$ cat src/rtl/jedro_1_decoder.sv
// jedro_1_decoder: RV32I decode stage behind the jedro_1 fetch unit.
// Decoded fields register one cycle after accept; an illegal opcode traps until reset.
module jedro_1_decoder #(
  parameter int DATA_WIDTH = 32,
  parameter int REG_ADDR_W = 5
) (
  input  logic                  clk_i,
  input  logic                  rstn_i,
  input  logic [DATA_WIDTH-1:0] instr_i,
  input  logic                  instr_valid_i,
  input  logic                  stall_i,
  input  logic                  flush_i,
  output logic                  get_next_instr_o,
  output logic                  valid_o,
  output logic [REG_ADDR_W-1:0] rs1_o,
  output logic [REG_ADDR_W-1:0] rs2_o,
  output logic [REG_ADDR_W-1:0] rd_o,
  output logic                  rf_we_o,
  output logic [3:0]            alu_op_o,
  output logic                  use_imm_o,
  output logic [DATA_WIDTH-1:0] imm_o,
  output logic                  jmp_o,
  output logic                  branch_o,
  output logic                  load_o,
  output logic                  store_o,
  output logic                  pc_rel_o,
  output logic                  illegal_o
);

  // state    | meaning
  // S_IDLE   | first cycle after reset, covers the fetch ROM read delay
  // S_DECODE | accepting and decoding instructions
  // S_TRAP   | illegal instruction accepted, frozen until reset
  typedef enum logic [1:0] {
    S_IDLE   = 2'd0,
    S_DECODE = 2'd1,
    S_TRAP   = 2'd2
  } state_e;

  localparam logic [3:0] ALU_ADD  = 4'd0;
  localparam logic [3:0] ALU_SUB  = 4'd1;
  localparam logic [3:0] ALU_SLL  = 4'd2;
  localparam logic [3:0] ALU_SLT  = 4'd3;
  localparam logic [3:0] ALU_SLTU = 4'd4;
  localparam logic [3:0] ALU_XOR  = 4'd5;
  localparam logic [3:0] ALU_SRL  = 4'd6;
  localparam logic [3:0] ALU_SRA  = 4'd7;
  localparam logic [3:0] ALU_OR   = 4'd8;
  localparam logic [3:0] ALU_AND  = 4'd9;

  localparam logic [6:0] OPC_LOAD     = 7'b0000011;
  localparam logic [6:0] OPC_MISC_MEM = 7'b0001111;
  localparam logic [6:0] OPC_OP_IMM   = 7'b0010011;
  localparam logic [6:0] OPC_AUIPC    = 7'b0010111;
  localparam logic [6:0] OPC_STORE    = 7'b0100011;
  localparam logic [6:0] OPC_OP       = 7'b0110011;
  localparam logic [6:0] OPC_LUI      = 7'b0110111;
  localparam logic [6:0] OPC_BRANCH   = 7'b1100011;
  localparam logic [6:0] OPC_JALR     = 7'b1100111;
  localparam logic [6:0] OPC_JAL      = 7'b1101111;

  typedef struct packed {
    logic [REG_ADDR_W-1:0] rs1;
    logic [REG_ADDR_W-1:0] rs2;
    logic [REG_ADDR_W-1:0] rd;
    logic                  rf_we;
    logic [3:0]            alu_op;
    logic                  use_imm;
    logic [DATA_WIDTH-1:0] imm;
    logic                  jmp;
    logic                  branch;
    logic                  load;
    logic                  store;
    logic                  pc_rel;
  } fields_t;

  logic [6:0]            opcode;
  logic [2:0]            funct3;
  logic [6:0]            funct7;
  logic                  sign;
  logic [DATA_WIDTH-1:0] imm_i;
  logic [DATA_WIDTH-1:0] imm_s;
  logic [DATA_WIDTH-1:0] imm_b;
  logic [DATA_WIDTH-1:0] imm_u;
  logic [DATA_WIDTH-1:0] imm_j;

  fields_t dec;
  logic    dec_illegal;

  state_e  state_q, state_d;
  logic    valid_q, valid_d;
  logic    illegal_q, illegal_d;
  fields_t fields_q, fields_d;

  assign opcode = instr_i[6:0];
  assign funct3 = instr_i[14:12];
  assign funct7 = instr_i[31:25];
  assign sign   = instr_i[DATA_WIDTH-1];

  assign imm_i = {{(DATA_WIDTH-12){sign}}, instr_i[31:20]};
  assign imm_s = {{(DATA_WIDTH-12){sign}}, instr_i[31:25], instr_i[11:7]};
  assign imm_b = {{(DATA_WIDTH-13){sign}}, instr_i[31], instr_i[7], instr_i[30:25],
                  instr_i[11:8], 1'b0};
  assign imm_u = {instr_i[31:12], 12'b0};
  assign imm_j = {{(DATA_WIDTH-21){sign}}, instr_i[31], instr_i[19:12], instr_i[20],
                  instr_i[30:21], 1'b0};

  // alt selects SUB over ADD and SRA over SRL
  function automatic logic [3:0] alu_from_funct3(input logic [2:0] f3, input logic alt);
    logic [3:0] op;
    case (f3)
      3'b000:  op = alt ? ALU_SUB : ALU_ADD;
      3'b001:  op = ALU_SLL;
      3'b010:  op = ALU_SLT;
      3'b011:  op = ALU_SLTU;
      3'b100:  op = ALU_XOR;
      3'b101:  op = alt ? ALU_SRA : ALU_SRL;
      3'b110:  op = ALU_OR;
      default: op = ALU_AND;
    endcase
    return op;
  endfunction

  always_comb begin
    dec         = '0;
    dec.rs1     = instr_i[19:15];
    dec.rs2     = instr_i[24:20];
    dec.rd      = instr_i[11:7];
    dec_illegal = 1'b0;
    case (opcode)
      OPC_OP: begin
        dec.rf_we  = 1'b1;
        dec.alu_op = alu_from_funct3(funct3, funct7[5]);
        if (funct7 == 7'b0100000) dec_illegal = !(funct3 == 3'b000 || funct3 == 3'b101);
        else                      dec_illegal = (funct7 != 7'b0000000);
      end
      OPC_OP_IMM: begin
        dec.rf_we   = 1'b1;
        dec.use_imm = 1'b1;
        dec.imm     = imm_i;
        dec.alu_op  = alu_from_funct3(funct3, (funct3 == 3'b101) && funct7[5]);
        if (funct3 == 3'b001)      dec_illegal = (funct7 != 7'b0000000);
        else if (funct3 == 3'b101) dec_illegal = (funct7 != 7'b0000000) && (funct7 != 7'b0100000);
      end
      OPC_LUI: begin
        dec.rs1     = '0;
        dec.rf_we   = 1'b1;
        dec.use_imm = 1'b1;
        dec.imm     = imm_u;
      end
      OPC_AUIPC: begin
        dec.pc_rel  = 1'b1;
        dec.rf_we   = 1'b1;
        dec.use_imm = 1'b1;
        dec.imm     = imm_u;
      end
      OPC_JAL: begin
        dec.jmp     = 1'b1;
        dec.pc_rel  = 1'b1;
        dec.rf_we   = 1'b1;
        dec.use_imm = 1'b1;
        dec.imm     = imm_j;
      end
      OPC_JALR: begin
        dec.jmp     = 1'b1;
        dec.rf_we   = 1'b1;
        dec.use_imm = 1'b1;
        dec.imm     = imm_i;
        dec_illegal = (funct3 != 3'b000);
      end
      OPC_BRANCH: begin
        dec.branch = 1'b1;
        dec.pc_rel = 1'b1;
        dec.imm    = imm_b;
        case (funct3[2:1])
          2'b10:   dec.alu_op = ALU_SLT;
          2'b11:   dec.alu_op = ALU_SLTU;
          default: dec.alu_op = ALU_SUB;
        endcase
        dec_illegal = (funct3[2:1] == 2'b01);
      end
      OPC_LOAD: begin
        dec.load    = 1'b1;
        dec.rf_we   = 1'b1;
        dec.use_imm = 1'b1;
        dec.imm     = imm_i;
        dec_illegal = (funct3 == 3'b011) || (funct3 == 3'b110) || (funct3 == 3'b111);
      end
      OPC_STORE: begin
        dec.store   = 1'b1;
        dec.use_imm = 1'b1;
        dec.imm     = imm_s;
        dec_illegal = (funct3 > 3'b010);
      end
      OPC_MISC_MEM: ;
      default: dec_illegal = 1'b1;
    endcase
  end

  // flush beats stall beats accept; fields hold whenever nothing new is accepted
  always_comb begin
    state_d   = state_q;
    valid_d   = valid_q;
    illegal_d = illegal_q;
    fields_d  = fields_q;
    case (state_q)
      S_IDLE: state_d = S_DECODE;
      S_DECODE: begin
        if (flush_i) begin
          valid_d = 1'b0;
        end else if (!stall_i) begin
          if (instr_valid_i && dec_illegal) begin
            valid_d   = 1'b0;
            illegal_d = 1'b1;
            state_d   = S_TRAP;
          end else if (instr_valid_i) begin
            valid_d  = 1'b1;
            fields_d = dec;
          end else begin
            valid_d = 1'b0;
          end
        end
      end
      S_TRAP: begin
        valid_d   = 1'b0;
        illegal_d = 1'b1;
      end
      default: state_d = S_IDLE;
    endcase
  end

  always_ff @(posedge clk_i or negedge rstn_i) begin
    if (!rstn_i) begin
      state_q   <= S_IDLE;
      valid_q   <= 1'b0;
      illegal_q <= 1'b0;
      fields_q  <= '0;
    end else begin
      state_q   <= state_d;
      valid_q   <= valid_d;
      illegal_q <= illegal_d;
      fields_q  <= fields_d;
    end
  end

  assign get_next_instr_o = (state_q == S_DECODE) && !stall_i && !flush_i;
  assign valid_o          = valid_q;
  assign illegal_o        = illegal_q;
  assign rs1_o            = fields_q.rs1;
  assign rs2_o            = fields_q.rs2;
  assign rd_o             = fields_q.rd;
  assign rf_we_o          = fields_q.rf_we;
  assign alu_op_o         = fields_q.alu_op;
  assign use_imm_o        = fields_q.use_imm;
  assign imm_o            = fields_q.imm;
  assign jmp_o            = fields_q.jmp;
  assign branch_o         = fields_q.branch;
  assign load_o           = fields_q.load;
  assign store_o          = fields_q.store;
  assign pc_rel_o         = fields_q.pc_rel;

endmodule

$ cat config.mk
export PLATFORM = ihp-sg13g2
export DESIGN_NAME = jedro_1_decoder
export DESIGN_NICKNAME = d
export VERILOG_FILES = /design/src/rtl/jedro_1_decoder.sv
export SDC_FILE = /design/constraint.sdc
export NUM_CORES = 1
export LEC_CHECK = 0
export BUFFER_PORTS_ARGS = -buffer_cell sg13g2_buf_2
export CORE_UTILIZATION = 38
export DETAILED_ROUTE_END_ITERATION = 10
export SYNTH_ARGS = -nofsm -noshare
export SYNTH_HDL_FRONTEND = slang
export SYNTH_SLANG_ARGS = --single-unit
$ cat constraint.sdc
create_clock -name clk_i -period 1.4 [get_ports clk_i]
set_input_delay 0.21 -clock clk_i [delete_from_list [all_inputs] [get_ports clk_i]]
set_output_delay 0.21 -clock clk_i [all_outputs]
set_load 0.005 [all_outputs]
$ cat ihp-sg13g2_excerpts/config.mk
# Excerpt of ihp-sg13g2/config.mk
# A value set with ?= is a default, which the design's own settings replace.
export DONT_USE_CELLS += \
sg13g2_lgcp_1 \
sg13g2_sighold \
sg13g2_slgcp_1 \
sg13g2_dfrbp_2
export MIN_ROUTING_LAYER    ?= Metal2
export MAX_ROUTING_LAYER    ?= Metal5
$ cat ihp-sg13g2_excerpts/tech.lef
# Excerpt of ihp-sg13g2/lef/sg13g2_tech.lef
LAYER Metal2
  TYPE ROUTING ;
  DIRECTION VERTICAL ;
  PITCH 0.48 ;
  WIDTH 0.20 ;
END Metal2
LAYER Metal3
  TYPE ROUTING ;
  DIRECTION HORIZONTAL ;
  PITCH 0.42 ;
  WIDTH 0.20 ;
END Metal3
LAYER Metal4
  TYPE ROUTING ;
  DIRECTION VERTICAL ;
  PITCH 0.48 ;
  WIDTH 0.20 ;
END Metal4
LAYER Metal5
  TYPE ROUTING ;
  DIRECTION HORIZONTAL ;
  PITCH 0.42 ;
  WIDTH 0.20 ;
END Metal5
# Excerpt of ihp-sg13g2/lef/sg13g2_stdcell.lef
SITE CoreSite
  CLASS CORE ;
  SIZE 0.48 BY 3.78 ;
END CoreSite
$ cat ihp-sg13g2_excerpts/setRC.tcl
# Excerpt of ihp-sg13g2/setRC.tcl
# Resistance in kohm and capacitance in pF, per um of wire. Final timing uses extracted values instead.
set_layer_rc -layer Metal2 -resistance 2.53519E-03 -capacitance 1.69121E-04
set_layer_rc -layer Metal3 -resistance 1.54329E-03 -capacitance 1.82832E-04
set_layer_rc -layer Metal4 -resistance 6.31424E-04 -capacitance 1.66454E-04
set_layer_rc -layer Metal5 -resistance 6.84051E-04 -capacitance 8.57431E-05
set_wire_rc -signal -resistance 2.07259E-03 -capacitance 1.73072E-04
set_wire_rc -clock -resistance 2.48603E-03 -capacitance 1.44812E-04
$ cat ihp-sg13g2_excerpts/cells.lib
/* Parts of the Liberty data used for synthesis and timing (excerpt, values as in the source). It
   holds, for a selection of cell families, the type with the most instances after synthesis of the
   first run. It also covers part of the worst setup path after synthesis of the first run. Delay
   tables are given for some arcs of that path, cut to the rows and columns near its slews and
   loads. Of an arc's conditions, only those that set its delay on the path are kept. Other cells,
   attributes and tables are omitted. */
/* ihp-sg13g2/lib/sg13g2_stdcell_typ_1p20V_25C.lib */
library (sg13g2_stdcell_typ_1p20V_25C) {
  delay_model : table_lookup;
  capacitive_load_unit (1,pf);
  leakage_power_unit : "1pW";
  time_unit : "1ns";
  voltage_unit : "1V";
  nom_temperature : 25;
  nom_voltage : 1.2;
  operating_conditions (sg13g2_stdcell_typ_1p20V_25C) {
    process : 1;
    temperature : 25;
    voltage : 1.2;
  }
  lu_table_template (TIMING_DELAY_7x7ds1) {
    variable_1 : input_net_transition;
    variable_2 : total_output_net_capacitance;
  }
  cell (sg13g2_a21o_1) {
    area : 12.7008;
    cell_leakage_power : 158.296;
    pin (X) {
      direction : "output";
      function : "((A1*A2)+B1)";
    }
    pin (A1) {
      direction : "input";
      capacitance : 0.00271758;
    }
    pin (A2) {
      direction : "input";
      capacitance : 0.00280734;
    }
    pin (B1) {
      direction : "input";
      capacitance : 0.00263163;
    }
  }
  cell (sg13g2_a221oi_1) {
    area : 14.5152;
    pin (Y) {
      direction : "output";
      function : "!((A1*A2)+(B1*B2)+C1)";
      timing () {
        related_pin : "A1";
        timing_sense : negative_unate;
        timing_type : combinational;
        when : "(A2 * !B1 * !B2 * !C1)";
        cell_fall (TIMING_DELAY_7x7ds1) {
          index_1 ("0.0186, 0.0966, 0.174");
          index_2 ("0.001, 0.0234");
          values ( \
            "0.0513112, 0.151401", \
            "0.0874307, 0.193523", \
            "0.111719, 0.232021" \
          );
        }
      }
    }
    pin (A1) {
      direction : "input";
      capacitance : 0.00296655;
    }
    pin (A2) {
      direction : "input";
      capacitance : 0.00300247;
    }
    pin (B1) {
      direction : "input";
      capacitance : 0.00292453;
    }
    pin (B2) {
      direction : "input";
      capacitance : 0.00302059;
    }
    pin (C1) {
      direction : "input";
      capacitance : 0.0028559;
    }
  }
  cell (sg13g2_and2_1) {
    area : 9.072;
    cell_leakage_power : 137.61;
    pin (X) {
      direction : "output";
      function : "(A*B)";
    }
    pin (A) {
      direction : "input";
      capacitance : 0.00254256;
    }
    pin (B) {
      direction : "input";
      capacitance : 0.00253612;
    }
  }
  cell (sg13g2_buf_16) {
    area : 45.36;
    pin (X) {
      direction : "output";
      function : "A";
      timing () {
        related_pin : "A";
        timing_sense : positive_unate;
        timing_type : combinational;
        cell_rise (TIMING_DELAY_7x7ds1) {
          index_1 ("0.0186, 0.0966");
          index_2 ("0.001, 0.3744, 0.624");
          values ( \
            "0.0559696, 0.129942, 0.174003", \
            "0.09361, 0.168776, 0.212744" \
          );
        }
      }
    }
    pin (A) {
      direction : "input";
      capacitance : 0.0170499;
    }
  }
  cell (sg13g2_buf_8) {
    area : 23.5872;
    pin (X) {
      direction : "output";
      function : "A";
      timing () {
        related_pin : "A";
        timing_sense : positive_unate;
        timing_type : combinational;
        cell_rise (TIMING_DELAY_7x7ds1) {
          index_1 ("0.0186, 0.0966, 0.174");
          index_2 ("0.001, 0.1872, 0.312");
          values ( \
            "0.0558704, 0.128711, 0.172578", \
            "0.0936785, 0.167695, 0.211413", \
            "0.118276, 0.194256, 0.23788" \
          );
        }
      }
    }
    pin (A) {
      direction : "input";
      capacitance : 0.00856578;
    }
  }
  cell (sg13g2_dfrbpq_1) {
    area : 48.9888;
    cell_leakage_power : 510.516;
    pin (Q) {
      direction : "output";
      function : "IQ";
    }
    pin (CLK) {
      direction : "input";
      capacitance : 0.00276968;
    }
    pin (D) {
      direction : "input";
      capacitance : 0.00141962;
    }
    pin (RESET_B) {
      direction : "input";
      capacitance : 0.00508666;
    }
    ff (IQ,IQN) {
      clear : "RESET_B'";
      clocked_on : "CLK";
      next_state : "D";
    }
  }
  cell (sg13g2_mux2_1) {
    area : 18.144;
    cell_leakage_power : 246.339;
    pin (X) {
      direction : "output";
      function : "(!S*A0)+(S*A1)";
      timing () {
        related_pin : "S";
        timing_sense : negative_unate;
        timing_type : combinational;
        when : "(A0 * !A1)";
        cell_fall (TIMING_DELAY_7x7ds1) {
          index_1 ("0.0186, 0.0966");
          index_2 ("0.001, 0.0234");
          values ( \
            "0.138607, 0.204684", \
            "0.171992, 0.237997" \
          );
        }
      }
    }
    pin (A0) {
      direction : "input";
      capacitance : 0.00278055;
    }
    pin (A1) {
      direction : "input";
      capacitance : 0.00288461;
    }
    pin (S) {
      direction : "input";
      capacitance : 0.00505031;
    }
  }
  cell (sg13g2_nor3_2) {
    area : 16.3296;
    pin (Y) {
      direction : "output";
      function : "!(A+B+C)";
      timing () {
        related_pin : "C";
        timing_sense : negative_unate;
        timing_type : combinational;
        cell_rise (TIMING_DELAY_7x7ds1) {
          index_1 ("0.0186, 0.0966");
          index_2 ("0.001, 0.0468, 0.078");
          values ( \
            "0.0462979, 0.253526, 0.390759", \
            "0.0695274, 0.282839, 0.420789" \
          );
        }
      }
    }
    pin (A) {
      direction : "input";
      capacitance : 0.00575969;
    }
    pin (B) {
      direction : "input";
      capacitance : 0.0057518;
    }
    pin (C) {
      direction : "input";
      capacitance : 0.00557185;
    }
  }
  cell (sg13g2_nor4_2) {
    area : 21.7728;
    pin (Y) {
      direction : "output";
      function : "!(A+B+C+D)";
      timing () {
        related_pin : "C";
        timing_sense : negative_unate;
        timing_type : combinational;
        cell_rise (TIMING_DELAY_7x7ds1) {
          index_1 ("0.0186, 0.0966");
          index_2 ("0.001, 0.0468");
          values ( \
            "0.0914896, 0.366506", \
            "0.115165, 0.392629" \
          );
        }
      }
    }
    pin (A) {
      direction : "input";
      capacitance : 0.00575888;
    }
    pin (B) {
      direction : "input";
      capacitance : 0.00571716;
    }
    pin (C) {
      direction : "input";
      capacitance : 0.00567206;
    }
    pin (D) {
      direction : "input";
      capacitance : 0.00553397;
    }
  }
  cell (sg13g2_o21ai_1) {
    area : 9.072;
    cell_leakage_power : 126.64;
    pin (Y) {
      direction : "output";
      function : "!((A1+A2)*B1)";
    }
    pin (A1) {
      direction : "input";
      capacitance : 0.00337155;
    }
    pin (A2) {
      direction : "input";
      capacitance : 0.0033406;
    }
    pin (B1) {
      direction : "input";
      capacitance : 0.00320963;
    }
  }
  cell (sg13g2_or4_1) {
    area : 14.5152;
    pin (X) {
      direction : "output";
      function : "(A+B+C+D)";
      timing () {
        related_pin : "A";
        timing_sense : positive_unate;
        timing_type : combinational;
        cell_fall (TIMING_DELAY_7x7ds1) {
          index_1 ("0.0186, 0.0966");
          index_2 ("0.001, 0.0234, 0.039");
          values ( \
            "0.186325, 0.273292, 0.314355", \
            "0.21251, 0.299456, 0.341238" \
          );
        }
      }
    }
    pin (A) {
      direction : "input";
      capacitance : 0.00258785;
    }
    pin (B) {
      direction : "input";
      capacitance : 0.00249715;
    }
    pin (C) {
      direction : "input";
      capacitance : 0.00246439;
    }
    pin (D) {
      direction : "input";
      capacitance : 0.00238229;
    }
  }
}
# ---- Use of the excerpt's cells after synthesis of the first run
# cell n total_area_um2
set synth_cell_usage {}
lappend synth_cell_usage {dfrbpq_1 62 3037.3}
lappend synth_cell_usage {mux2_1 49 889.1}
lappend synth_cell_usage {a21o_1 25 317.5}
lappend synth_cell_usage {o21ai_1 15 136.1}
lappend synth_cell_usage {and2_1 13 117.9}
lappend synth_cell_usage {buf_8 10 235.9}
lappend synth_cell_usage {buf_16 3 136.1}
lappend synth_cell_usage {nor3_2 2 32.7}
lappend synth_cell_usage {a221oi_1 2 29.0}
lappend synth_cell_usage {nor4_2 1 21.8}
lappend synth_cell_usage {or4_1 1 14.5}
lappend synth_cell_usage {{other types (26)} 98 981.4}
lappend synth_cell_usage {{all cells} 281 5949.2}

# ---- Slew, load and delay along the worst setup path after synthesis of the first run
# Ideal clock, no wire load.
dict set report synth_launch {
  path_type {in2reg}
  input_arrival_ns 0.2100
}
# cell arc edges input_slew_ns fanout load_pF cell_delay_ns t_out_ns
set synth_arcs {}
lappend synth_arcs {or4_1 A->X fall->fall 0.0000 1 0.0054 0.1972 0.4072}
lappend synth_arcs {nor3_2 C->Y fall->rise 0.0497 1 0.0029 0.0644 0.4716}
lappend synth_arcs {a221oi_1 A1->Y rise->fall 0.0601 1 0.0056 0.0920 0.5636}
lappend synth_arcs {nor4_2 C->Y fall->rise 0.0852 3 0.0093 0.1617 0.7253}
lappend synth_arcs {nor2b_2 B_N->Y rise->rise 0.1434 1 0.0087 0.1547 0.8800}
lappend synth_arcs {buf_8 A->X rise->rise 0.0679 5 0.0522 0.1000 0.9800}
lappend synth_arcs {buf_16 A->X rise->rise 0.0410 10 0.0631 0.0792 1.0592}
lappend synth_arcs {buf_16 A->X rise->rise 0.0305 10 0.0481 0.0711 1.1302}
lappend synth_arcs {mux2_1 S->X rise->fall 0.0264 1 0.0014 0.1432 1.2735}
dict set report synth_path_end {
  t_arrival_ns 1.2735
  t_required_ns 1.2783
  path_slack_ns 0.0048
}

==> results of run 1 <==
metal layers:
metal	GRT usage, %	wire (um)	vias up
Metal1	-	-	1393
Metal2	16.3	6350	1141
Metal3	11.5	5860	38
Metal4	0	194	0
Metal5	0	0	-
registers in the layout, indices dropped and copies added (netlist names):
signal     flops
jmp_o          1
state_q        2
rd_o           5
alu_op_o       4
rs2_o          5
valid_o        1
pc_rel_o       1
store_o        1
illegal_o      1
load_o         1
rf_we_o        1
rs1_o          5
imm_o         32
branch_o       1
use_imm_o      1
cell families after synthesis:
family                    synth area share, %
and+or+nand+nor                          12.1
DFF                                      51.1
muxes                                    18.0
AOI/OAI and AO/OA                        10.6
buffers and inverters                    7.96
xor gates and xnor gates                0.244
per-stage QoR:
step                      power [mW]  area, um2  hold WS (ns)  instances  utilization [%]
after detailed placement        2.87       7140         0.263        439             47.3
after global routing            4.32       7540        0.0549        458             49.9
after floorplan                 2.69       5950         0.245        281                -
final                           4.18       7540        0.0883        458             49.9
after global placement          2.86       7140         0.253        439             47.3
after CTS                       4.21       7540        0.0658        458             49.9
cells in the final DEF (no fill, tap or decap), drive strengths merged:
cell type  count
nor4           3
nor2          15
a221oi         2
and3           3
nor2b         11
dfrbpq        62
or3            2
nand4          1
a21o          26
xor2           1
nor3           5
or2            1
a22oi          5
a21oi          9
buf          192
or4            1
and2          13
o21ai         15
nand3          6
inv           12
mux2          58
nand3b         1
nand2         13
nand2b         1
worst max-delay path by stage:
stage | from | end | slack [ns] | depth (start not counted)
2_1_floorplan | instr_i[29] | imm_o[15] | 0.005 | 9
3_3_place_gp | instr_i[29] | imm_o[17] | -0.10 | 9
3_5_place_dp | instr_i[29] | imm_o[17] | -0.13 | 9
4_1_cts | instr_i[29] | imm_o[17] | 0.22 | 9
5_1_grt | state_q[0] | imm_o[19] | 0.09 | 7
6_report | instr_i[29] | imm_o[17] | 0.19 | 9
cell type report:
type | instances | area, um2 | area share [%]
Clock buffer | 17 | 392 | 5.20
Clock inverter | 2 | 10.9 | 0.144
Inverter | 10 | 54.4 | 0.722
Multi-Input combinational cell | 192 | 2440 | 32.3
Sequential cell | 62 | 3040 | 40.3
Timing Repair Buffer | 175 | 1610 | 21.3
where the power goes:
part           internal (mW)  switching, mW
Clock                  0.862          0.470
Combinational          0.164          0.144
Sequential              2.50         0.0303
Total                   3.53          0.644
==> out/summary.txt, run 1 <==
DIE
----------------------------------------------------------------------------------------------------
Total number of placement rows                                                                    32
Die Footprint                                                                             0.0256 mm2
Number of top-level design ports                                                                  98
Standard cell core area                                                                   0.0151 mm2
Effective utilization at floorplan                                                             39.4%
Floorplan die height                                                                          160 um
Tap cell count                                                                                     0
Chip width                                                                                    160 um

SETUP PATH
----------------------------------------------------------------------------------------------------
Data arrival at the endpoint of the critical path                                            1.42 ns
Critical path's largest stage delay                                                          0.23 ns
Cells along the critical path                                                           buf_2 > or4_1 > nor3_2 > a221oi_1 > nor4_2 > nor2b_2 > buf_4 > buf_8 > mux2_1
Critical Path Start Type                                                                   input pin
Crit-path leading delay family                                                          simple AND/OR/NAND/NOR gates
Reg-to-reg endpoint                                                                        imm_o[17]
Setup slack of the most critical reg-to-reg path                                             0.24 ns
Kind of capture point of the worst setup path                                                   flop
Crit-path max FO                                                                                   8
Crit path required time                                                                      1.61 ns
Combined buffer and inverter count along the critical path                                         3
Worst reg2reg path startpoint                                                             state_q[0]
Slowest library cell on the worst path                                                  sg13g2_or4_1
Number of cells on the worst reg-to-reg path                                                       7
Crit path kind                                                                                in2reg

FLOW RUN
----------------------------------------------------------------------------------------------------
Max-cap violations                                                                                 0

SYNTH
----------------------------------------------------------------------------------------------------
Summed instance area of the synthesized netlist                                          0.00595 mm2
Post-synth net total                                                                             318
Library cell with the highest instance count after synthesis                            sg13g2_dfrbpq_1
Part of the Yosys area used for sequential elements                                            51.1%
Cell type with the largest total area after synthesis                                   sg13g2_dfrbpq_1
Dominant cells by area after synthesis                                                  sg13g2_dfrbpq_1 (51%), sg13g2_mux2_1 (15%), sg13g2_a21o_1 (5.3%)
Top post-synthesis cells by count                                                       sg13g2_dfrbpq_1 (62), sg13g2_mux2_1 (49), sg13g2_a21o_1 (25)
Synth unique cells                                                                                37
Mean Syn Cell Area                                                                          21.2 um2
Syn. warnings                                                                                      1
Register bit count reported by yosys                                                              62
Primary flip-flop cell chosen by synthesis mapping                                      sg13g2_dfrbpq_1
Fraction of synthesized cell area taken by the top area cell type                              51.1%
Post-synthesis cell count                                                                        281

FINISH
----------------------------------------------------------------------------------------------------
Diodes inserted                                                                                    0
# nets final                                                                                     495
Fillcell total                                                                                   878
Proportion of layout cells with a drive suffix above 1                                         33.2%
Growth of design area from synthesis to finish                                                 26.7%

STA
----------------------------------------------------------------------------------------------------
Number of max-fanout violations in the final report                                                1
Fmax                                                                                         826 MHz
Slew at the pin closest to its max-slew limit                                               0.238 ns
Worst path setup slack after routing                                                        0.189 ns
Final setup violation count                                                                        0
Normalized max-slew margin                                                                     90.5%
Period utilisation layout                                                                      86.5%
Sum Neg Setup Slack                                                                             0 ns
Hold violation total from the final report                                                         0
Final Max Slew Viols                                                                               0
Clock skew after layout                                                                   0.00372 ns
RSZ-0062 raised after global routing                                                           false
Final Critical Period                                                                        1.21 ns

GLOBAL ROUTE
----------------------------------------------------------------------------------------------------
First-pass GRT wire length                                                                  19700 um
Pin count of the biggest net entering global routing                                              17
Number of antenna violations at the first check in global routing                                  0
Via count of the first global-routing pass                                                      2912
Total gr overflow                                                                                  0
Total global routing track utilization                                                         6.82%

PLACE
----------------------------------------------------------------------------------------------------
Half-perimeter wire length after detailed placement                                         10400 um
Number of buffer cells added on primary ports                                                     97
Final GP Congestion                                                                            0.525
Worst slack at placement                                                                   -0.128 ns

RUN STATUS
----------------------------------------------------------------------------------------------------
Violations in the final reports                                                         max-fanout violations
Status                                                                                  finished, violations left

CLOCK TREE
----------------------------------------------------------------------------------------------------
Sink Count                                                                                        62
Total clock buffers created by CTS                                                                17
Clock-pin slew reported for the worst setup and hold paths after clock tree synthesis        0.03 ns
CTS H-tree depth                                                                                   4
Total of cells resized after clock tree synthesis                                                  0
Clock root buffer                                                                       sg13g2_buf_4
Clock Path Buffers                                                                                 2
CTS tree                                                                                       built
Post-CTS repair timing setup buffer count                                                          0
Cts-stage hold buffer count                                                                        0
Insertion delay to the later sink of the worst-skew pair                                     0.32 ns

WORST HOLD PATH
----------------------------------------------------------------------------------------------------
Worst Hold Path Cells                                                                              2
Worst min-delay path category                                                                 in2reg
Min-Delay Endpoint                                                                           rd_o[2]
Start point of the worst min-delay path                                                   instr_i[9]

DRT
----------------------------------------------------------------------------------------------------
Via density                                                                                     5.62
DR WL/cell                                                                                   27.1 um
Violation count after the first detailed-route iteration                                         167
First drt pass iteration count                                                                     4
Number of remaining DRC errors                                                                     0
Antenna Nets Post-Route                                                                            0
Detailed Route WL                                                                           12400 um
Vias post-DR                                                                                    2572

POWER
----------------------------------------------------------------------------------------------------
Pleak                                                                                         521 nW
Worst voltage drop across the vdd grid                                                      12300 uV
Ratio of total power to cell area                                                         554 mW/mm2

(Power assumes the default switching activity.)
==> inputs of run 2 (changes only) <==
--- a/config.mk
+++ b/config.mk
@@ -5,6 +5,7 @@
 export SDC_FILE = /design/constraint.sdc
 export NUM_CORES = 1
 export LEC_CHECK = 0
+export ABC_AREA = 1
 export BUFFER_PORTS_ARGS = -buffer_cell sg13g2_buf_2
 export CORE_UTILIZATION = 38
 export DETAILED_ROUTE_END_ITERATION = 10
==> out/summary.txt, run 2 <==
RUN STATUS
----------------------------------------------------------------------------------------------------
Status                                                                                  finished, violations left
Violations in the final reports                                                         max-fanout violations

CLOCK TREE
----------------------------------------------------------------------------------------------------
Cts-stage hold buffer count                                                                        0   unchanged
Clock Path Buffers                                                                                 2   unchanged
Clock-pin slew reported for the worst setup and hold paths after clock tree synthesis        0.03 ns   about the same
Total clock buffers created by CTS                                                                17   unchanged
CTS H-tree depth                                                                                   4   unchanged
Insertion delay to the later sink of the worst-skew pair                                     0.33 ns   about the same
Total of cells resized after clock tree synthesis                                                  0   unchanged
Clock root buffer                                                                       sg13g2_buf_4
Post-CTS repair timing setup buffer count                                                          0   unchanged
CTS tree                                                                                       built
Sink Count                                                                                        62   unchanged

PLACE
----------------------------------------------------------------------------------------------------
Half-perimeter wire length after detailed placement                                         11900 um   +15%
Final GP Congestion                                                                            0.508   -3.3%
DP Cell Count                                                                                    595   +36%
Number of buffer cells added on primary ports                                                     97   unchanged
Placement Cell Area                                                                      0.00748 mm2   +4.8%
Worst slack at placement                                                                  -0.0842 ns   +0.0438 ns

SYNTH
----------------------------------------------------------------------------------------------------
Dominant cells by area after synthesis                                                  sg13g2_dfrbpq_1 (50%), sg13g2_nand2_1 (20%), sg13g2_nand3_1 (9.9%)
Summed instance area of the synthesized netlist                                          0.00602 mm2   +1.2%
Post-synthesis cell count                                                                        437   +56%
Mean Syn Cell Area                                                                          13.8 um2   -35%
Post-synth net total                                                                             474   +49%
Top post-synthesis cells by count                                                       sg13g2_nand2_1 (163), sg13g2_nand3_1 (66), sg13g2_dfrbpq_1 (62)
Synth unique cells                                                                                21   -43%
Primary flip-flop cell chosen by synthesis mapping                                      sg13g2_dfrbpq_1
Part of the Yosys area used for sequential elements                                            50.5%   -0.60 points
Cell type with the largest total area after synthesis                                   sg13g2_dfrbpq_1
Fraction of synthesized cell area taken by the top area cell type                              50.5%   -0.60 points
Syn. warnings                                                                                      1   unchanged
Register bit count reported by yosys                                                              62   unchanged
Library cell with the highest instance count after synthesis                            sg13g2_nand2_1

DIE
----------------------------------------------------------------------------------------------------
Floorplan die height                                                                          161 um   +0.46%
Effective utilization at floorplan                                                             39.7%   +0.32 points
Chip width                                                                                    161 um   +0.46%
Number of top-level design ports                                                                  98   unchanged
Tap cell count                                                                                     0   unchanged
Standard cell core area                                                                   0.0152 mm2   +0.38%
Total number of placement rows                                                                    32   unchanged
Die Footprint                                                                             0.0259 mm2   +0.93%

GLOBAL ROUTE
----------------------------------------------------------------------------------------------------
Total global routing track utilization                                                         7.67%   +0.85 points
First-pass GRT wire length                                                                  22400 um   +14%
Number of antenna violations at the first check in global routing                                  0   unchanged
Total gr overflow                                                                                  0   unchanged
Pin count of the biggest net entering global routing                                              17   unchanged
Via count of the first global-routing pass                                                      3481   +20%

POWER
----------------------------------------------------------------------------------------------------
Ratio of total power to cell area                                                         545 mW/mm2   -1.7%
Pleak                                                                                         493 nW   -5.5%
Worst voltage drop across the vdd grid                                                       8840 uV   -28%

DRT
----------------------------------------------------------------------------------------------------
DR WL/cell                                                                                   23.2 um   -15%
Number of remaining DRC errors                                                                     0   unchanged
First drt pass iteration count                                                                     4   unchanged
Via density                                                                                     5.31   -5.5%
Antenna Nets Post-Route                                                                            0   unchanged
Detailed Route WL                                                                           14200 um   +15%
Violation count after the first detailed-route iteration                                         188   +13%
Vias post-DR                                                                                    3259   +27%

FINISH
----------------------------------------------------------------------------------------------------
Post-Route Utilization                                                                         52.0%   +2.1 points
Max FFs per register                                                                              32   unchanged
Diodes inserted                                                                                    0   unchanged
# nets final                                                                                     651   +32%
Non-Filler Cell Area, Final                                                              0.00788 mm2   +4.5%
Most frequent standard cell in the layout excluding fill and tap cells                  sg13g2_nand2_1
Most frequent cells in the layout                                                       sg13g2_nand2_1 (163), sg13g2_buf_2 (113), sg13g2_nand3_1 (66)
Proportion of layout cells with a drive suffix above 1                                         24.4%   -8.8 points
Growth of design area from synthesis to finish                                                 30.9%
Post-layout instance count excluding filler cells                                                614   +34%

SETUP PATH
----------------------------------------------------------------------------------------------------
Cells along the critical path                                                           buf_2 > nand2_2 > nor2_1 > nand2_2 > nand2_1 > nor2_1 > nand2_1 > nand2b_1 > nor2_1 > buf_2 > buf_1 > nand3_1 > nand2_1
Crit-path max FO                                                                                   6   -2
Critical Path Start Type                                                                   input pin
Data arrival at the endpoint of the critical path                                            1.39 ns   -0.03 ns
Crit path required time                                                                      1.60 ns   about the same
Kind of capture point of the worst setup path                                                   flop
Slowest library cell on the worst path                                                  sg13g2_buf_2
Critical path's largest stage delay                                                          0.17 ns   -0.06 ns
Crit path kind                                                                                in2reg

STA
----------------------------------------------------------------------------------------------------
Fin Hold WS                                                                                0.0568 ns   -0.0315 ns
Final Critical Period                                                                        1.19 ns   -0.0240 ns
Clock skew after layout                                                                   0.00960 ns   +0.00588 ns
Normalized max-slew margin                                                                     90.4%   about the same
Final Max Slew Viols                                                                               0   unchanged
Period utilisation layout                                                                      84.7%   -1.7 points
Hold violation total from the final report                                                         0   unchanged
Worst path setup slack after routing                                                        0.214 ns   +0.0240 ns
Fmax                                                                                         843 MHz   +2.0%
RSZ-0062 raised after global routing                                                           false
Slew at the pin closest to its max-slew limit                                               0.240 ns   +0.00154 ns
Number of max-fanout violations in the final report                                                1   unchanged
Final setup violation count                                                                        0   unchanged

FLOW RUN
----------------------------------------------------------------------------------------------------
Max-cap violations                                                                                 0   unchanged

WORST HOLD PATH
----------------------------------------------------------------------------------------------------
Worst min-delay path category                                                                 in2reg

[run 2: cell type report]
type / count / area, um2
clock buffer: 17 / 392
clock inverter: 2 / 10.9
fill: 929 / 7270
inverter: 27 / 149
multi-input combinational: 326 / 2630
sequential: 62 / 3040
timing repair buffer: 180 / 1660
[run 2: power breakdown]
group / internal (mW) / switching (mW)
combinational: 0.166 / 0.190
clock: 0.863 / 0.500
sequential: 2.54 / 0.0337
[run 2: path summary, 6_finish.rpt]
| path | endpoint | cells past startpoint | start | slack [ns] |
|---|---|---|---|---|
| setup reg to reg | rs2_o[3] | 7 | state_q[0] | 0.29 |
| hold / removal | rs2_o[1] | 3 | instr_i[21] | 0.06 |
| max in group asynchronous | illegal_o | 3 | rstn_i | 0.81 |
| hold reg to reg | load_o | 2 | load_o | 0.28 |
| setup / recovery | imm_o[24] | 13 | instr_i[1] | 0.21 |
| min in group asynchronous | imm_o[21] | 1 | rstn_i | 0.11 |
[run 2: metal layers]
metal	GRT usage, %	up-vias	wire [um]
Metal3	12.3	31	6240
Metal1	-	1807	-
Metal4	0	0	199
Metal5	0	-	0
Metal2	19.2	1421	7780
[run 2: cell families (layout without fill, tap and decap cells)]
group | after synthesis | count (layout) | share of synthesized area (%)
AND/OR/NAND/NOR | 290 | 290 | 38.2
AO/OA/AOI/OAI | 36 | 36 | 5.51
buffers and inverters | 49 | 226 | 5.82
flip-flops | 62 | 62 | 50.5
[run 2: critical path, delay by kind of cell]
kind,cells,cell delay [ns]
buffers and inverters,3,0.33
AND/OR/NAND/NOR,10,0.85
[run 2: per-stage QoR]
step | power, mW | TNS, ns
CTS | 4.33 | 0
detailed placement | 2.96 | -0.901
global route | 4.45 | 0
floorplan | 2.72 | 0
global placement | 2.95 | -0.487
finish | 4.29 | 0
==> inputs of run 3 (changes only) <==
==> constraint.sdc (replaced) <==
create_clock -name clk_i -period 1.17 [get_ports clk_i]
set_input_delay 0.1755 -clock clk_i [delete_from_list [all_inputs] [get_ports clk_i]]
set_output_delay 0.1755 -clock clk_i [all_outputs]
set_load 0.005 [all_outputs]
==> out/summary.txt, run 3 (synthesized netlist as in run 2, its figures left out) <==
RUN STATUS
----------------------------------------------------------------------------------------------------
Status                                                                                  finished, violations left
Violations in the final reports                                                         max-fanout violations

FINISH
----------------------------------------------------------------------------------------------------
Most frequent cells in the layout                                                       sg13g2_nand2_1 (163), sg13g2_buf_2 (112), sg13g2_buf_1 (77)
Most frequent standard cell in the layout excluding fill and tap cells                  sg13g2_nand2_1
Fillcell total                                                                                   909   -2.2%
Max FFs per register                                                                              32   unchanged
Diodes inserted                                                                                    0   unchanged
Post-Route Utilization                                                                         54.0%   +2.0 points
Growth of design area from synthesis to finish                                                 35.9%
# nets final                                                                                     680   +4.5%
Proportion of layout cells with a drive suffix above 1                                         25.0%   +0.61 points
Footprint of the flip-flops and latches                                                  0.00304 mm2   unchanged
Multi-input gate area                                                                    0.00266 mm2   +1.0%
Non-Filler Cell Area, Final                                                              0.00818 mm2   +3.8%

CLOCK TREE
----------------------------------------------------------------------------------------------------
Clock Path Buffers                                                                                 2   unchanged
Sink Count                                                                                        62   unchanged
Clock root buffer                                                                       sg13g2_buf_4
CTS H-tree depth                                                                                   4   unchanged
Insertion delay to the later sink of the worst-skew pair                                     0.34 ns   about the same
Total clock buffers created by CTS                                                                17   unchanged
Clock-pin slew reported for the worst setup and hold paths after clock tree synthesis        0.03 ns   about the same
CTS tree                                                                                       built

STA
----------------------------------------------------------------------------------------------------
Clock skew after layout                                                                   0.00716 ns   -0.00244 ns
Final Critical Period                                                                        1.09 ns
Number of max-fanout violations in the final report                                                1   unchanged
Final setup violation count                                                                        0   unchanged
Slew at the pin closest to its max-slew limit                                               0.236 ns   -0.00404 ns
RSZ-0062 raised after global routing                                                           false
Hold violation total from the final report                                                         0   unchanged
Final Max Slew Viols                                                                               0   unchanged
Worst path setup slack after routing                                                       0.0836 ns   -0.130 ns
Normalized max-slew margin                                                                     90.6%   +0.16 points
Fmax                                                                                         920 MHz
Fin Hold WS                                                                                0.0260 ns   -0.0308 ns
Period utilisation layout                                                                      92.9%

GLOBAL ROUTE
----------------------------------------------------------------------------------------------------
First-pass GRT wire length                                                                  23000 um   +2.6%
Pin count of the biggest net entering global routing                                              17   unchanged
Total gr overflow                                                                                  0   unchanged
Number of antenna violations at the first check in global routing                                  0   unchanged
Via count of the first global-routing pass                                                      3606   +3.6%
Total global routing track utilization                                                         7.83%   +0.16 points

SETUP PATH
----------------------------------------------------------------------------------------------------
Number of cells on the worst reg-to-reg path                                                       7   unchanged
Data arrival at the endpoint of the critical path                                            1.31 ns   -0.08 ns
Slowest library cell on the worst path                                                  sg13g2_nand3_1
Cells along the critical path                                                           buf_2 > inv_2 > nand3_1 > nor2_1 > nand2_1 > nor2b_1 > nand3b_1 > nor2_2 > nand2_2 > buf_4 > buf_4 > nand2_1 > nand2_1
Reg-to-reg endpoint                                                                        imm_o[18]
Critical path's largest stage delay                                                          0.13 ns   -0.04 ns
Most common cell on crit path                                                           sg13g2_nand2_1
Kind of capture point of the worst setup path                                                   flop
Worst reg2reg path startpoint                                                             state_q[0]
Crit-path leading delay family                                                          simple AND/OR/NAND/NOR gates
Crit path required time                                                                      1.39 ns   -0.21 ns
Crit-path max FO                                                                                   8   +2
Setup slack of the most critical reg-to-reg path                                             0.11 ns   -0.18 ns
Combined buffer and inverter count along the critical path                                         4   +1
Critical Path Start Type                                                                   input pin
Crit path kind                                                                                in2reg

PLACE
----------------------------------------------------------------------------------------------------
Number of buffer cells added on primary ports                                                     97   unchanged
Worst slack at placement                                                                   -0.306 ns   -0.221 ns
Final GP Congestion                                                                            0.500   -1.6%
Half-perimeter wire length after detailed placement                                         12100 um   +2.0%
Placement Cell Area                                                                      0.00772 mm2   +3.2%

POWER
----------------------------------------------------------------------------------------------------
Ratio of total power to cell area                                                         632 mW/mm2   +16%
Worst voltage drop across the vdd grid                                                      29500 uV   +230%
Pleak                                                                                         478 nW   -3.0%

WORST HOLD PATH
----------------------------------------------------------------------------------------------------
Worst Hold Path Cells                                                                              3   unchanged
Min-Delay Endpoint                                                                          rs2_o[3]
Worst min-delay path category                                                                 in2reg
Start point of the worst min-delay path                                                  instr_i[23]

DRT
----------------------------------------------------------------------------------------------------
First drt pass iteration count                                                                     4   unchanged
Antenna Nets Post-Route                                                                            0   unchanged
Violation count after the first detailed-route iteration                                         233   +24%
Number of remaining DRC errors                                                                     0   unchanged
Detailed Route WL                                                                           14600 um   +2.6%
Via density                                                                                     5.38   +1.3%
Vias post-DR                                                                                    3459   +6.1%
DR WL/cell                                                                                   22.7 um   -2.1%

FLOW RUN
----------------------------------------------------------------------------------------------------
Max-cap violations                                                                                 0   unchanged

DIE
----------------------------------------------------------------------------------------------------
Standard cell core area                                                                   0.0152 mm2   unchanged
Total number of placement rows                                                                    32   unchanged
Floorplan die height                                                                          161 um   unchanged
Effective utilization at floorplan                                                             39.7%   unchanged
Number of top-level design ports                                                                  98   unchanged
Die Footprint                                                                             0.0259 mm2   unchanged
Tap cell count                                                                                     0   unchanged
Chip width                                                                                    161 um   unchanged

run 3: cell count changes in the layout (fill, tap and decap cells not counted), sizes merged:
cell / before / now
dlygate4sd3: 0 / 2
buf: 197 / 224
run 3: timing repair:
action | CTS | global route
endpoints found under the hold margin | 0 | 2
gates resized for setup | 0 | 6
setup buffers | 0 | 1
hold buffers | 0 | 2
endpoints found under the setup margin | 0 | 46
run 3: worst max path at each step:
stage,from,endpoint,slack (ns),cells after the start
4_1_cts,instr_i[4],imm_o[5],0.04,13
3_5_place_dp,instr_i[4],imm_o[5],-0.31,13
2_1_floorplan,instr_i[1],imm_o[23],-0.06,14
3_3_place_gp,instr_i[3],imm_o[18],-0.28,12
6_report,instr_i[4],alu_op_o[1],0.08,13
5_1_grt,instr_i[3],alu_op_o[1],0.007,13
run 3: layout make-up:
class	instances	area share (%)
Sequential cell	62	37.1
Multi-Input combinational cell	326	32.5
Timing Repair Buffer	209	23.6
Clock buffer	17	4.79
Inverter	27	1.84
Clock inverter	2	0.133
run 3: worst min-delay path, stage by stage:
cell and delay (ns):
sg13g2_buf_2 0.07, sg13g2_nand3_1 0.04, sg13g2_nand2_1 0.04
run 3: routing by layer:
layer | up-vias | global-route usage [%] | wire length, um
Metal1 | 1864 | - | -
Metal2 | 1525 | 19.2 | 7760
Metal3 | 70 | 12.8 | 6570
Metal4 | 0 | 0 | 248
Metal5 | - | 0 | 0
run 3: where the power goes:
part           switching (mW)  internal, mW
Sequential             0.0436          3.04
Clock                   0.603          1.03
Combinational           0.237         0.217
run 3: per-stage QoR:
stage          instances  TNS, ns  total power [mW]
3_5_place_dp         621   -14.90              3.56
3_3_place_gp         621   -13.74              3.55
5_1_grt              643        0              5.35
2_1_floorplan        437    -1.21              3.26
6_report             643        0              5.17
4_1_cts              640        0              5.20
